[src/rtl/rnn_pkg.sv]
// Shared RNN datapath types and constants: element width, vector width, FP32 zero.
package rnn_pkg;

    localparam int DATA_W = 32;
    localparam int LANES  = 8;

    localparam logic [DATA_W-1:0] FP32_ZERO = 32'h0000_0000;

    typedef logic [DATA_W-1:0] fp32_vec_t [LANES];

    typedef enum logic {
        FILL = 1'b0,
        SEND = 1'b1
    } pack_state_t;

endpackage

[src/rtl/pack_buffer.sv]
// One 8-lane packing buffer: writes elements at a running index, closes on
// the eighth element or on last, and pads the unwritten upper lanes with +0.0.
module pack_buffer
    import rnn_pkg::*;
(
    input  logic              clk,
    input  logic              rst,
    input  logic              wr_en,
    input  logic [DATA_W-1:0] wr_data,
    input  logic              wr_last,
    output fp32_vec_t         data,
    output logic [3:0]        count,
    output logic              close_now
);

    logic [2:0] idx;

    assign close_now = wr_en && (wr_last || (idx == 3'd7));

    // idx returns to 0 at close, so the buffer is ready to refill once freed
    always_ff @(posedge clk or posedge rst) begin
        if (rst) begin
            idx   <= 3'd0;
            count <= 4'd0;
            for (int i = 0; i < LANES; i++) begin
                data[i] <= FP32_ZERO;
            end
        end else if (wr_en) begin
            for (int i = 0; i < LANES; i++) begin
                if (3'(i) == idx) begin
                    data[i] <= wr_data;
                end else if (close_now && (3'(i) > idx)) begin
                    data[i] <= FP32_ZERO;
                end
            end
            if (close_now) begin
                idx   <= 3'd0;
                count <= 4'(idx) + 4'd1;
            end else begin
                idx   <= idx + 3'd1;
            end
        end
    end

endmodule

[src/rtl/vector_pack_1x8.sv]
// Serial-to-parallel FP32 packer feeding the 8-input adder tree.
// PACK_DOUBLE_BUFFER_EN selects ping-pong buffering (fill while presenting).
//
// state | meaning
// ------+-----------------------------------------------------------
// FILL  | no vector presented; elements are written into the buffer
// SEND  | closed vector presented with m_valid=8'hFF until m_ready
module vector_pack_1x8
    import rnn_pkg::*;
(
    input  logic              clk,
    input  logic              rst,
    input  logic              s_valid,
    input  logic [DATA_W-1:0] s_data,
    input  logic              s_last,
    output logic              s_ready,
    output logic [LANES-1:0]  m_valid,
    output fp32_vec_t         m_data,
    input  logic              m_ready,
    output logic [3:0]        m_count
);

    pack_state_t state_q, state_d;
    logic        s_ready_d;
    logic        accept;

    assign accept = s_valid && s_ready;

`ifdef PACK_DOUBLE_BUFFER_EN
    logic [1:0] full_q, full_d;
    logic       fill_sel_q, fill_sel_d;
    logic       send_sel_q, send_sel_d;
    logic       hs;
    fp32_vec_t  buf_data [2];
    logic [3:0] buf_count [2];
    logic [1:0] buf_close;

    for (genvar b = 0; b < 2; b++) begin : g_buf
        pack_buffer u_buf (
            .clk       (clk),
            .rst       (rst),
            .wr_en     (accept && (fill_sel_q == 1'(b))),
            .wr_data   (s_data),
            .wr_last   (s_last),
            .data      (buf_data[b]),
            .count     (buf_count[b]),
            .close_now (buf_close[b])
        );
    end

    // Buffers alternate strictly, so presentation order follows fill order
    always_comb begin
        hs         = full_q[send_sel_q] && m_ready;
        full_d     = full_q;
        fill_sel_d = fill_sel_q;
        send_sel_d = send_sel_q;
        if (hs) begin
            full_d[send_sel_q] = 1'b0;
            send_sel_d         = ~send_sel_q;
        end
        if (buf_close[fill_sel_q]) begin
            full_d[fill_sel_q] = 1'b1;
            fill_sel_d         = ~fill_sel_q;
        end
        state_d   = full_d[send_sel_d] ? SEND : FILL;
        s_ready_d = ~full_d[fill_sel_d];
    end

    always_ff @(posedge clk or posedge rst) begin
        if (rst) begin
            full_q     <= 2'b00;
            fill_sel_q <= 1'b0;
            send_sel_q <= 1'b0;
        end else begin
            full_q     <= full_d;
            fill_sel_q <= fill_sel_d;
            send_sel_q <= send_sel_d;
        end
    end

    assign m_data  = buf_data[send_sel_q];
    assign m_count = (state_q == SEND) ? buf_count[send_sel_q] : 4'd0;
`else
    fp32_vec_t  buf_data;
    logic [3:0] buf_count;
    logic       buf_close;

    pack_buffer u_buf (
        .clk       (clk),
        .rst       (rst),
        .wr_en     (accept),
        .wr_data   (s_data),
        .wr_last   (s_last),
        .data      (buf_data),
        .count     (buf_count),
        .close_now (buf_close)
    );

    always_comb begin
        state_d = state_q;
        unique case (state_q)
            FILL: if (buf_close) state_d = SEND;
            SEND: if (m_ready)   state_d = FILL;
            default: state_d = FILL;
        endcase
        s_ready_d = (state_d == FILL);
    end

    assign m_data  = buf_data;
    assign m_count = (state_q == SEND) ? buf_count : 4'd0;
`endif

    always_ff @(posedge clk or posedge rst) begin
        if (rst) begin
            state_q <= FILL;
            s_ready <= 1'b0;
        end else begin
            state_q <= state_d;
            s_ready <= s_ready_d;
        end
    end

    assign m_valid = (state_q == SEND) ? {LANES{1'b1}} : {LANES{1'b0}};

endmodule

[config.mk]
export PLATFORM = ihp-sg13g2
export DESIGN_NAME = vector_pack_1x8
export DESIGN_NICKNAME = d
export VERILOG_FILES = /design/src/rtl/rnn_pkg.sv /design/src/rtl/pack_buffer.sv /design/src/rtl/vector_pack_1x8.sv
export SDC_FILE = /design/constraint.sdc
export NUM_CORES = 1
export LEC_CHECK = 0
export BUFFER_PORTS_ARGS = -buffer_cell sg13g2_buf_2
export CAP_MARGIN = 40
export CORE_AREA = 20 20 233 236
export DETAILED_ROUTE_END_ITERATION = 16
export DIE_AREA = 0 0 253 256
export PLACE_DENSITY_LB_ADDON = 0.05
export SLEW_MARGIN = 20
export SYNTH_ARGS = -nofsm -noshare
export SYNTH_HDL_FRONTEND = slang
export SYNTH_SLANG_ARGS = --single-unit
[constraint.sdc]
create_clock -name clk -period 6.3 [get_ports clk]
set_clock_uncertainty 0.2 [all_clocks]
set_input_delay 1.26 -clock clk [delete_from_list [all_inputs] [get_ports clk]]
set_output_delay 1.26 -clock clk [all_outputs]
set_load 0.1 [all_outputs]
==> impl_results.md, run 1 <==
* Power per Cell Area at 240 nW/µm²
* Layout overhead on the synthesized area at 22.3%
* Worst Max-Slew Pin Slew at 0.434 ns
* Die width at 253 µm
* Metal3 WL at 24,900 µm
* Avg Vias per Cell at 5.86
* GP Congestion at 0.598
* WL final at 51,000 µm
* Total clock sinks at 265
* Diodes inserted at 0
* Layout Nets at 1,444
* Initial Utilization at 44.7%
* Inserted Clock Buffers at 43
* Post-CTS sizing at 0
* FF-to-FF path depth at 9
* Syn_nets at 1,075
* Slew Viols, Final at 0
* Synthesized instance count at 1,038
* Seq cells post-synth at 265
* Leak pwr at 1440 nW
* TNS Setup at 0 ns
* CP Capture Point: u_buf.data[44]
* DR vias at 8,278
* Post-DR wirelength/cell at 36.1 µm
* Max Buffers Root-to-Sink at 3
* Antenna-violating nets left at 0
* Pwr Total at 5.90 mW
* Root Driver: buf_8
* Setup CP Type: input port to async pin
* Crit path max-delay cell type: buf_1
* Area leader, netlist: dfrbpq_1
* Final core occ at 54.6%
* Setup violators final at 0
* Crit path top cell by count: buf_1
* Worst EP required at 6.23 ns
* Initial antenna violation count at 0
* Final Non-Filler Cells at 1,413
* Synth area leaders: dfrbpq_1, o21ai_1, inv_1, nand2_1, a22oi_1
* Max-fanout violation count at 0
* Internal reg-to-reg setup slack at 4.25 ns
* Max Clk Rate at 0.369 GHz
* Die area at 64,800 µm²
* Critical path depth in cells at 7
* Post-route minimum period at 2.71 ns
* Area of the core at 45,000 µm²
* Crit path capture type: async pin
* Synthesized area per cell at 19.4 µm²
* H-Tree Depth at 3
* Min-delay worst type: flop to flop
* Share of cells above drive strength 1 at 26.0%
* Worst-path clk slew at 0.03 ns
* Cell Area, Synth at 20,100 µm²
* Hold Buf Count CTS at 0
* Crit path cell chain: buf_2, inv_1, buf_1, buf_1, buf_1, buf_1, buf_1
* CP max stage delay at 0.25 ns
* Final Hold Fails at 0
* Tot GR Track Use at 10.2%
* Hold Slack at 0.0799 ns
* Critical path peak fanout at 8
* CTS tree: built
* Vias in the first global route at 8,816
* Status: complete, no violations
* First-pass GRT wire length at 73,600 µm
* CP arrival at 2.64 ns
* Rows at 56
* Worst R2R Start: u_buf.idx[0]
* Tcrit/Tclk final at 43.0%
* Worst R2R End: u_buf.data[85]
* Grt ovf at 0
* WL Metal2 at 25,400 µm
* Unrepaired setup endpoints after global routing: false
* Max-Slew Margin vs Limit at 82.7%
* Unique masters post-synth at 25
* CP startpoint kind: input port
* IO Port Bufs at 305
* Peak supply drop at 7.52 mV
* Metal4 wire len at 731 µm
* Cell total after placement at 1,362
* Tap cells at 0
* Max-cap viol count at 0
* Top-area cell type share of the netlist area at 64.6%
* TritonRoute pass-1 iters at 4
* Post-DP HPWL at 39,300 µm
* DR iter-0 viols at 398
* Ports at 306
* Yosys warning total at 1
* Clock latency at the later pin of the worst-skew pair at 0.31 ns
* Postcts setup bufs at 0
* Die H at 256 µm
* Worst Path Buf+Inv at 7
* Crit. Startpoint: rst
* Highest metal used: Metal4
* CP top delay family: buffers and inverters
* Register area share after synthesis at 64.6%
* Pin count of the biggest net entering global routing at 9
* DRC at 0
==> cells in the mapped netlist <==
cell type,instances
inv_1,165
a21oi_1,3
nor2_1,4
o21ai_1,136
or4_1,1
buf_8,21
nand2_2,1
nor2_2,7
mux2_1,31
a21o_1,37
and2_1,38
dfrbpq_1,265
nand2_1,101
buf_4,13
buf_1,41
nand2b_2,1
nor2b_1,2
nor3_2,1
and3_1,2
nand3b_1,1
mux2_2,2
nand2b_1,3
buf_2,32
nand3_1,65
a22oi_1,65
==> sequential cells by signal, indices dropped and copies added, names as in the netlist <==
| register | count |
|---|---|
| state_q | 1 |
| u_buf.idx | 3 |
| s_ready | 1 |
| u_buf.count | 4 |
| u_buf.data | 256 |
==> per-stage QoR <==
stage | cell area [µm²] | setup slack [ns]
6_report | 24600 | 3.59
5_1_grt | 24600 | 3.47
4_1_cts | 24600 | 3.57
3_5_place_dp | 22500 | 3.24
3_3_place_gp | 22500 | 3.27
2_1_floorplan | 20100 | 0.157
==> worst reg2reg max path: stages, from the launching register on <==
cell and delay (ns):
dfrbpq_1 0.23, buf_1 0.20, a21o_1 0.15, and3_1 0.27, buf_1 0.23, buf_1 0.16, buf_1 0.15, buf_1 0.17
nand3_1 0.10, o21ai_1 0.05
==> how the worst min path moves through the flow <==
| stage | startpoint | end | slack (ns) | cells after the start |
|---|---|---|---|---|
| global route | u_buf.data[216] | u_buf.data[216] | 0.09 | 2 |
| floorplan | u_buf.count[0] | u_buf.count[0] | 0.06 | 2 |
| detailed placement | u_buf.data[217] | u_buf.data[217] | 0.08 | 2 |
| finish | u_buf.data[204] | u_buf.data[204] | 0.08 | 2 |
| CTS | u_buf.data[206] | u_buf.data[206] | 0.08 | 2 |
| global placement | u_buf.data[219] | u_buf.data[219] | 0.07 | 2 |
==> cells in the final DEF (no fill, tap or decap) <==
| cell type | instances |
|---|---|
| buf_2 | 305 |
| dfrbpq_1 | 265 |
| inv_1 | 166 |
| o21ai_1 | 136 |
| buf_1 | 126 |
| nand2_1 | 101 |
| nand3_1 | 65 |
| a22oi_1 | 65 |
| buf_16 | 41 |
| and2_1 | 38 |
| a21o_1 | 37 |
| mux2_1 | 31 |
| buf_8 | 9 |
| nor2_2 | 7 |
| nor2_1 | 4 |
| nand2b_1 | 3 |
| a21oi_1 | 3 |
| and3_1 | 2 |
| nor2b_1 | 2 |
| mux2_2 | 2 |
| nand2b_2 | 1 |
| nand2_2 | 1 |
| nand3b_1 | 1 |
| nor3_2 | 1 |
| or4_1 | 1 |
==> cell type report <==
class / count / area, µm²
Timing Repair Buffer: 431 / 3680
Fill cell: 2458 / 20400
Inverter: 165 / 898
Multi-Input combinational cell: 501 / 4950
Sequential cell: 265 / 13000
Clock buffer: 50 / 2070
Clock inverter: 1 / 5.44
==> metal layers <==
layer | vias up | GRT usage (%)
Metal3 | 91 | 17.8
Metal2 | 3886 | 23.7
Metal1 | 4301 | -
Metal5 | - | 0
Metal4 | 0 | 0
==> power breakdown <==
group	internal [mW]	total, mW	switching [mW]
clock network	1.05	1.56	0.516
logic	0.291	1.55	1.26
registers	2.67	2.79	0.119
total	4.01	5.90	1.89
==> cells by family (layout without fill, tap and decap cells) <==
kind of cell | count (synthesis) | in the layout | share of synthesized area [%]
muxes | 33 | 33 | 3.00
and+or+nand+nor | 227 | 227 | 9.51
DFF | 265 | 265 | 64.6
AOI/OAI and AO/OA | 241 | 241 | 12.1
buffers and inverters | 272 | 647 | 10.8
Note: power is estimated with default switching activity, not from simulation.
==> run 2, diff against run 1 <==
==> constraint.sdc (replaced) <==
create_clock -name clk -period 2.5 [get_ports clk]
set_clock_uncertainty 0.2 [all_clocks]
set_input_delay 0.5 -clock clk [delete_from_list [all_inputs] [get_ports clk]]
set_output_delay 0.5 -clock clk [all_outputs]
set_load 0.1 [all_outputs]
==> run 2 against run 1 <==
Critical path depth unchanged. Register-to-register slack got worse by 3.6 ns. Flip-flop and latch count did not move. Global-route usage about the same. Count of clock-buffer cells in the layout unchanged. Via count rose by 2.7%. Utilization rose by 0.56 points.
==> impl_results.md, run 2 (synthesis gave the netlist of run 1 again) <==
* GP Congestion at 0.587
* Tot GR Track Use at 10.2%
* Status: complete, no violations
* Unrepaired setup endpoints after global routing: false
* Min-delay worst type: flop to flop
* Antenna-violating nets left at 0
* Internal reg-to-reg setup slack at 0.65 ns
* WL final at 51,200 µm
* Worst EP required at 2.49 ns
* Commonest cells after routing, fill and taps aside: buf_2, dfrbpq_1, inv_1, o21ai_1, buf_1
* Largest reg by FF count: u_buf.data
* Setup CP Type: flop to flop
* Logic pwr share at 26.3%
* Biggest regs: u_buf.data: 256 flops, u_buf.count: 4 flops, u_buf.idx: 3 flops
* Dpl ws at 0.489 ns
* Tcrit/Tclk final at 74.2%
* Max Clk Rate at 0.539 GHz
* Post-DR wirelength/cell at 35.6 µm
* Total clock sinks at 265
* Rows at 56
* H-Tree Depth at 3
* FF-to-FF path depth at 7
* Ports at 306
* Switch Pwr at 4.78 mW
* Vias in the first global route at 8,942
* Pin count of the biggest net entering global routing at 9
* Max-fanout violation count at 0
* Final Hold Fails at 0
* Avg Vias per Cell at 5.91
* DR vias at 8,499
* Switching Share at 32.1%
* DRC at 0
* Setup slack after layout at 0.646 ns
* Post-route minimum period at 1.85 ns
* Max FFs per register at 256
* Share of cells above drive strength 1 at 26.8%
* Initial antenna violation count at 0
* Slew Viols, Final at 0
* Power per Cell Area at 600 nW/µm²
* CP startpoint kind: flop
* Peak supply drop at 6.67 mV
* Inserted Clock Buffers at 43
* Worst R2R End: u_buf.data[23]
* Final core occ at 55.2%
* CP max stage delay at 0.39 ns
* Sequential power share at 47.2%
* Max Buffers Root-to-Sink at 3
* Initial Utilization at 44.7%
* Clock power frac at 26.5%
* Die H at 256 µm
* Postcts setup bufs at 0
* Worst Max-Slew Pin Slew at 0.483 ns
* Area of the core at 45,000 µm²
* Post-CTS sizing at 0
* Diodes inserted at 0
* Max-Slew Margin vs Limit at 80.7%
* First-pass GRT wire length at 73,100 µm
* Most common cell after layout, fill and taps aside: buf_2
* Hold EP: u_buf.data[202]
* Die width at 253 µm
* Worst-path clk slew at 0.02 ns
* DR iter-0 viols at 309
* Layout overhead on the synthesized area at 23.6%
* TNS Setup at 0 ns
* Layout Nets at 1,468
* Crit path capture type: flop
* Critical path peak fanout at 8
* Number of fill cells at 2,451
* WHS Path Cells at 2
* Post-DP HPWL at 39,000 µm
* Setup violators final at 0
* Internal power at 10.1 mW
* TritonRoute pass-1 iters at 4
* Root Driver: buf_8
* CTS tree: built
* CP arrival at 1.85 ns
* Crit path max-delay cell type: o21ai_1
* Clock latency at the later pin of the worst-skew pair at 0.31 ns
* Crit path cell chain: buf_1, and3_1, o21ai_1, buf_2, buf_1, a22oi_1, inv_1
* Die area at 64,800 µm²
* Grt ovf at 0
* Crit path top cell by count: buf_1
* Tap cells at 0
* IO Port Bufs at 305
* Hold Startpoint: u_buf.data[202]
* Worst R2R Start: u_buf.idx[2]
* Hold Buf Count CTS at 0
* Leak pwr at 1420 nW
* Max-cap viol count at 0
==> run 2: worst max-delay path: cells and delay by family (launching register included) <==
| family | cells | cell delay [ns] |
|---|---|---|
| flip-flops | 1 | 0.23 |
| AO/OA/AOI/OAI | 2 | 0.51 |
| buffers and inverters | 4 | 0.67 |
| AND/OR/NAND/NOR | 1 | 0.13 |
==> run 2: area by class of cell <==
| cell class | instances | area (µm²) | share of cell area [%] |
|---|---|---|---|
| clock buffers | 50 | 2070 | 8.34 |
| repair buffers | 455 | 3930 | 15.8 |
| multi-input cells | 501 | 4950 | 19.9 |
| flip-flops and latches | 265 | 13000 | 52.3 |
| inverters | 165 | 904 | 3.64 |
| clock inverters | 1 | 5.44 | 0.0219 |
==> run 2: worst max path at each step <==
stage,start,slack (ns),to,depth (start not counted)
finish,u_buf.idx[2],0.65,u_buf.data[23],7
global route,u_buf.idx[2],0.52,u_buf.data[23],7
CTS,u_buf.idx[2],0.66,u_buf.data[13],7
detailed placement,s_last,0.49,u_buf.data[89],9
global placement,s_last,0.51,u_buf.data[87],9
floorplan,rst,0.43,s_ready,1
==> run 2: power by group through the flow <==
stage                     Clock [mW]  Combinational (mW)  Sequential (mW)
after floorplan                    0               0.836             9.34
after global placement             0                3.93             7.09
after detailed placement           0                3.96             7.07
after CTS                       3.96                3.95             7.04
after global routing            4.13                4.08             7.09
final                           3.95                3.92             7.03
==> run 2: stage by stage <==
step | total power [mW] | hold WS (ns) | area, µm² | instances
global placement | 11.0 | 0.0720 | 22800 | 1386
detailed placement | 11.0 | 0.0757 | 22800 | 1386
finish | 14.9 | 0.0808 | 24800 | 1437
CTS | 15.0 | 0.0826 | 24800 | 1437
global route | 15.3 | 0.0901 | 24800 | 1437
floorplan | 10.2 | 0.0616 | 20100 | 1038
==> run 2: metal layers <==
metal | track usage [%] | routed length, µm
Metal5 | 0 | 0
Metal4 | 0 | 758
Metal3 | 18.1 | 25600
Metal2 | 23.2 | 24800
==> run 3, diff against run 2 <==
--- a/config.mk
+++ b/config.mk
@@ -5,11 +5,12 @@
 export SDC_FILE = /design/constraint.sdc
 export NUM_CORES = 1
 export LEC_CHECK = 0
+export ABC_AREA = 1
 export BUFFER_PORTS_ARGS = -buffer_cell sg13g2_buf_2
 export CAP_MARGIN = 40
-export CORE_AREA = 20 20 233 236
+export CORE_AREA = 20 20 237 240
 export DETAILED_ROUTE_END_ITERATION = 16
-export DIE_AREA = 0 0 253 256
+export DIE_AREA = 0 0 257 260
 export PLACE_DENSITY_LB_ADDON = 0.05
 export SLEW_MARGIN = 20
 export SYNTH_ARGS = -nofsm -noshare
==> constraint.sdc (replaced) <==
create_clock -name clk -period 1.9 [get_ports clk]
set_clock_uncertainty 0.2 [all_clocks]
set_input_delay 0.38 -clock clk [delete_from_list [all_inputs] [get_ports clk]]
set_output_delay 0.38 -clock clk [all_outputs]
set_load 0.1 [all_outputs]
==> run 3 against run 2 <==
Synthesized cell count is 12% higher. Critical path depth is 1 higher. Sequential share of layout area is 2.4 points lower. Flip-flop and latch count stayed put. Critical path type unchanged. Largest cell class unchanged. Largest power group unchanged.
==> impl_results.md, run 3 <==
* Status: complete, no violations
* Most common cell after layout, fill and taps aside: buf_2
* Max-cap viol count at 0
* Design area at 26,000 µm²
* TNS Setup at 0 ns
* Top FF cell, synth: dfrbpq_1
* CP arrival at 1.58 ns
* Worst EP required at 1.87 ns
* DRC at 0
* Synth area leaders: dfrbpq_1, o21ai_1, nand2_1, nand3_1, inv_1
* Inserted Clock Buffers at 43
* H-Tree Depth at 3
* Syn_nets at 1,204
* Root Driver: buf_8
* Min-delay worst type: flop to flop
* Most common cell in the netlist: dfrbpq_1
* Layout Nets at 1,666
* Crit path capture type: flop
* Largest reg by FF count: u_buf.data
* Unique masters post-synth at 22
* Hold EP: u_buf.data[249]
* Worst Max-Slew Pin Slew at 0.343 ns
* DR vias at 9,514
* Worst-path clk slew at 0.03 ns
* Antenna-violating nets left at 0
* Area of the core at 46,600 µm²
* Tot GR Track Use at 10.0%
* Seq cells post-synth at 265
* Tap cells at 0
* Postcts setup bufs at 0
* Hold Startpoint: u_buf.data[249]
* Yosys warning total at 1
* Setup violators final at 0
* Avg Vias per Cell at 5.82
* IO Port Bufs at 305
* Hold Buf Count CTS at 0
* Area leader, netlist: dfrbpq_1
* Synthesized instance count at 1,167
* Cell Area, Synth at 20,900 µm²
* Post-DP HPWL at 41,900 µm
* Pin count of the biggest net entering global routing at 9
* Grt ovf at 0
* Post-CTS sizing at 0
* WL Metal2 at 26,200 µm
* WHS Path Cells at 2
* Diodes inserted at 0
* Top-area cell type share of the netlist area at 62.2%
* CP max stage delay at 0.27 ns
* Die width at 257 µm
* Share of cells above drive strength 1 at 24.9%
* Critical path peak fanout at 8
* Crit path max-delay cell type: nor3_2
* Rows at 57
* WL final at 51,800 µm
* Peak supply drop at 11.3 mV
* Die H at 260 µm
* Max FFs per register at 256
* Synthesized area per cell at 17.9 µm²
* Post-DR wirelength/cell at 31.7 µm
* FF-to-FF path depth at 8
* DR iter-0 viols at 535
* Clock latency at the later pin of the worst-skew pair at 0.30 ns
* Layout overhead on the synthesized area at 24.8%
* Final core occ at 55.8%
* Biggest regs: u_buf.data: 256 flops, u_buf.count: 4 flops, u_buf.idx: 3 flops
* Internal reg-to-reg setup slack at 0.29 ns
* Ports at 306
* TritonRoute pass-1 iters at 5
* Setup CP Type: flop to flop
* GP Congestion at 0.555
* CP startpoint kind: flop
* Post-route minimum period at 1.61 ns
* Crit path cell chain: buf_1, nor3_2, nand2_2, nand2_2, buf_2, buf_1, nand3_1, o21ai_1
* Max-Slew Margin vs Limit at 86.3%
* Commonest cells post-synth: dfrbpq_1, nand2_1, o21ai_1, nand3_1, inv_1
* First-pass GRT wire length at 76,200 µm
* Vias in the first global route at 9,992
* Slew Viols, Final at 0
* Metal3 WL at 24,800 µm
* Commonest cells after routing, fill and taps aside: buf_2, dfrbpq_1, nand2_1, o21ai_1, buf_1
* Worst R2R Start: u_buf.idx[1]
* Initial Utilization at 44.7%
* Total clock sinks at 265
* Initial antenna violation count at 0
* Register area share after synthesis at 62.2%
* Max-fanout violation count at 0
* Metal4 wire len at 727 µm
* Power per Cell Area at 874 nW/µm²
* Leak pwr at 1450 nW
* Final Hold Fails at 0
* Unrepaired setup endpoints after global routing: false
* Die area at 66,800 µm²
* Max Buffers Root-to-Sink at 3
* Worst R2R End: u_buf.data[100]
* CTS tree: built
* Area after DPL at 24,000 µm²
* Max Clk Rate at 0.620 GHz
* Tcrit/Tclk final at 84.9%
run 3: per-layer routing:
metal | up-vias | GRT usage (%) | share of wire [%]
Metal2 | 4402 | 23.1 | 51
Metal3 | 128 | 17.4 | 48
Metal5 | - | 0 | 0
Metal1 | 4984 | - | -
Metal4 | 0 | 0.0128 | 1.4
run 3: cell type report:
| type | instances | area (µm²) |
|---|---|---|
| fill | 2580 | 20600 |
| sequential | 265 | 13000 |
| multi-input combinational | 688 | 5860 |
| timing repair buffer | 518 | 4480 |
| clock buffer | 50 | 2070 |
| inverter | 113 | 642 |
| clock inverter | 1 | 5.44 |
run 3: cell families (layout without fill, tap and decap cells):
| logic type | count (synthesis) | in the layout | synth area share [%] |
|---|---|---|---|
| simple gates | 486 | 486 | 19.2 |
| flops | 265 | 265 | 62.2 |
| buf+inv | 214 | 682 | 9.73 |
| compound gates | 200 | 200 | 8.69 |
| xor+xnor | 2 | 2 | 0.139 |
run 3: critical path, delay by kind of cell, from the launching register on:
family                 cells  cell delay, ns
AOI/OAI and AO/OA          1            0.06
buffers and inverters      3            0.43
DFF                        1            0.26
and+or+nand+nor            4            0.54
run 3: through the flow:
| step | hold WS [ns] | power, mW | std cells | worst slack (ns) |
|---|---|---|---|---|
| CTS | 0.0554 | 22.9 | 1635 | 0.285 |
| floorplan | 0.0679 | 16.0 | 1167 | 0.422 |
| detailed placement | 0.0814 | 17.7 | 1584 | 0.142 |
| finish | 0.0854 | 22.8 | 1635 | 0.287 |
| global route | 0.0512 | 23.5 | 1635 | 0.148 |
| global placement | 0.0796 | 17.6 | 1583 | 0.188 |
run 3: report_power, final:
part / total [mW] / switching, mW / internal, mW
sequential: 10.0 / 0.582 / 9.45
clock: 5.18 / 1.71 / 3.47
combinational: 7.55 / 6.16 / 1.39
total: 22.8 / 8.44 / 14.3
run 3: how the worst max path moves through the flow:
| stage | start | endpoint | slack, ns | depth (start not counted) |
|---|---|---|---|---|
| 2_1_floorplan | s_ready | u_buf.data[32] | 0.42 | 9 |
| 3_3_place_gp | s_valid | u_buf.data[68] | 0.19 | 9 |
| 3_5_place_dp | s_valid | u_buf.data[71] | 0.14 | 9 |
| 4_1_cts | u_buf.idx[0] | u_buf.data[218] | 0.29 | 6 |
| 5_1_grt | u_buf.idx[1] | u_buf.data[99] | 0.15 | 8 |
| 6_report | u_buf.idx[1] | u_buf.data[100] | 0.29 | 8 |
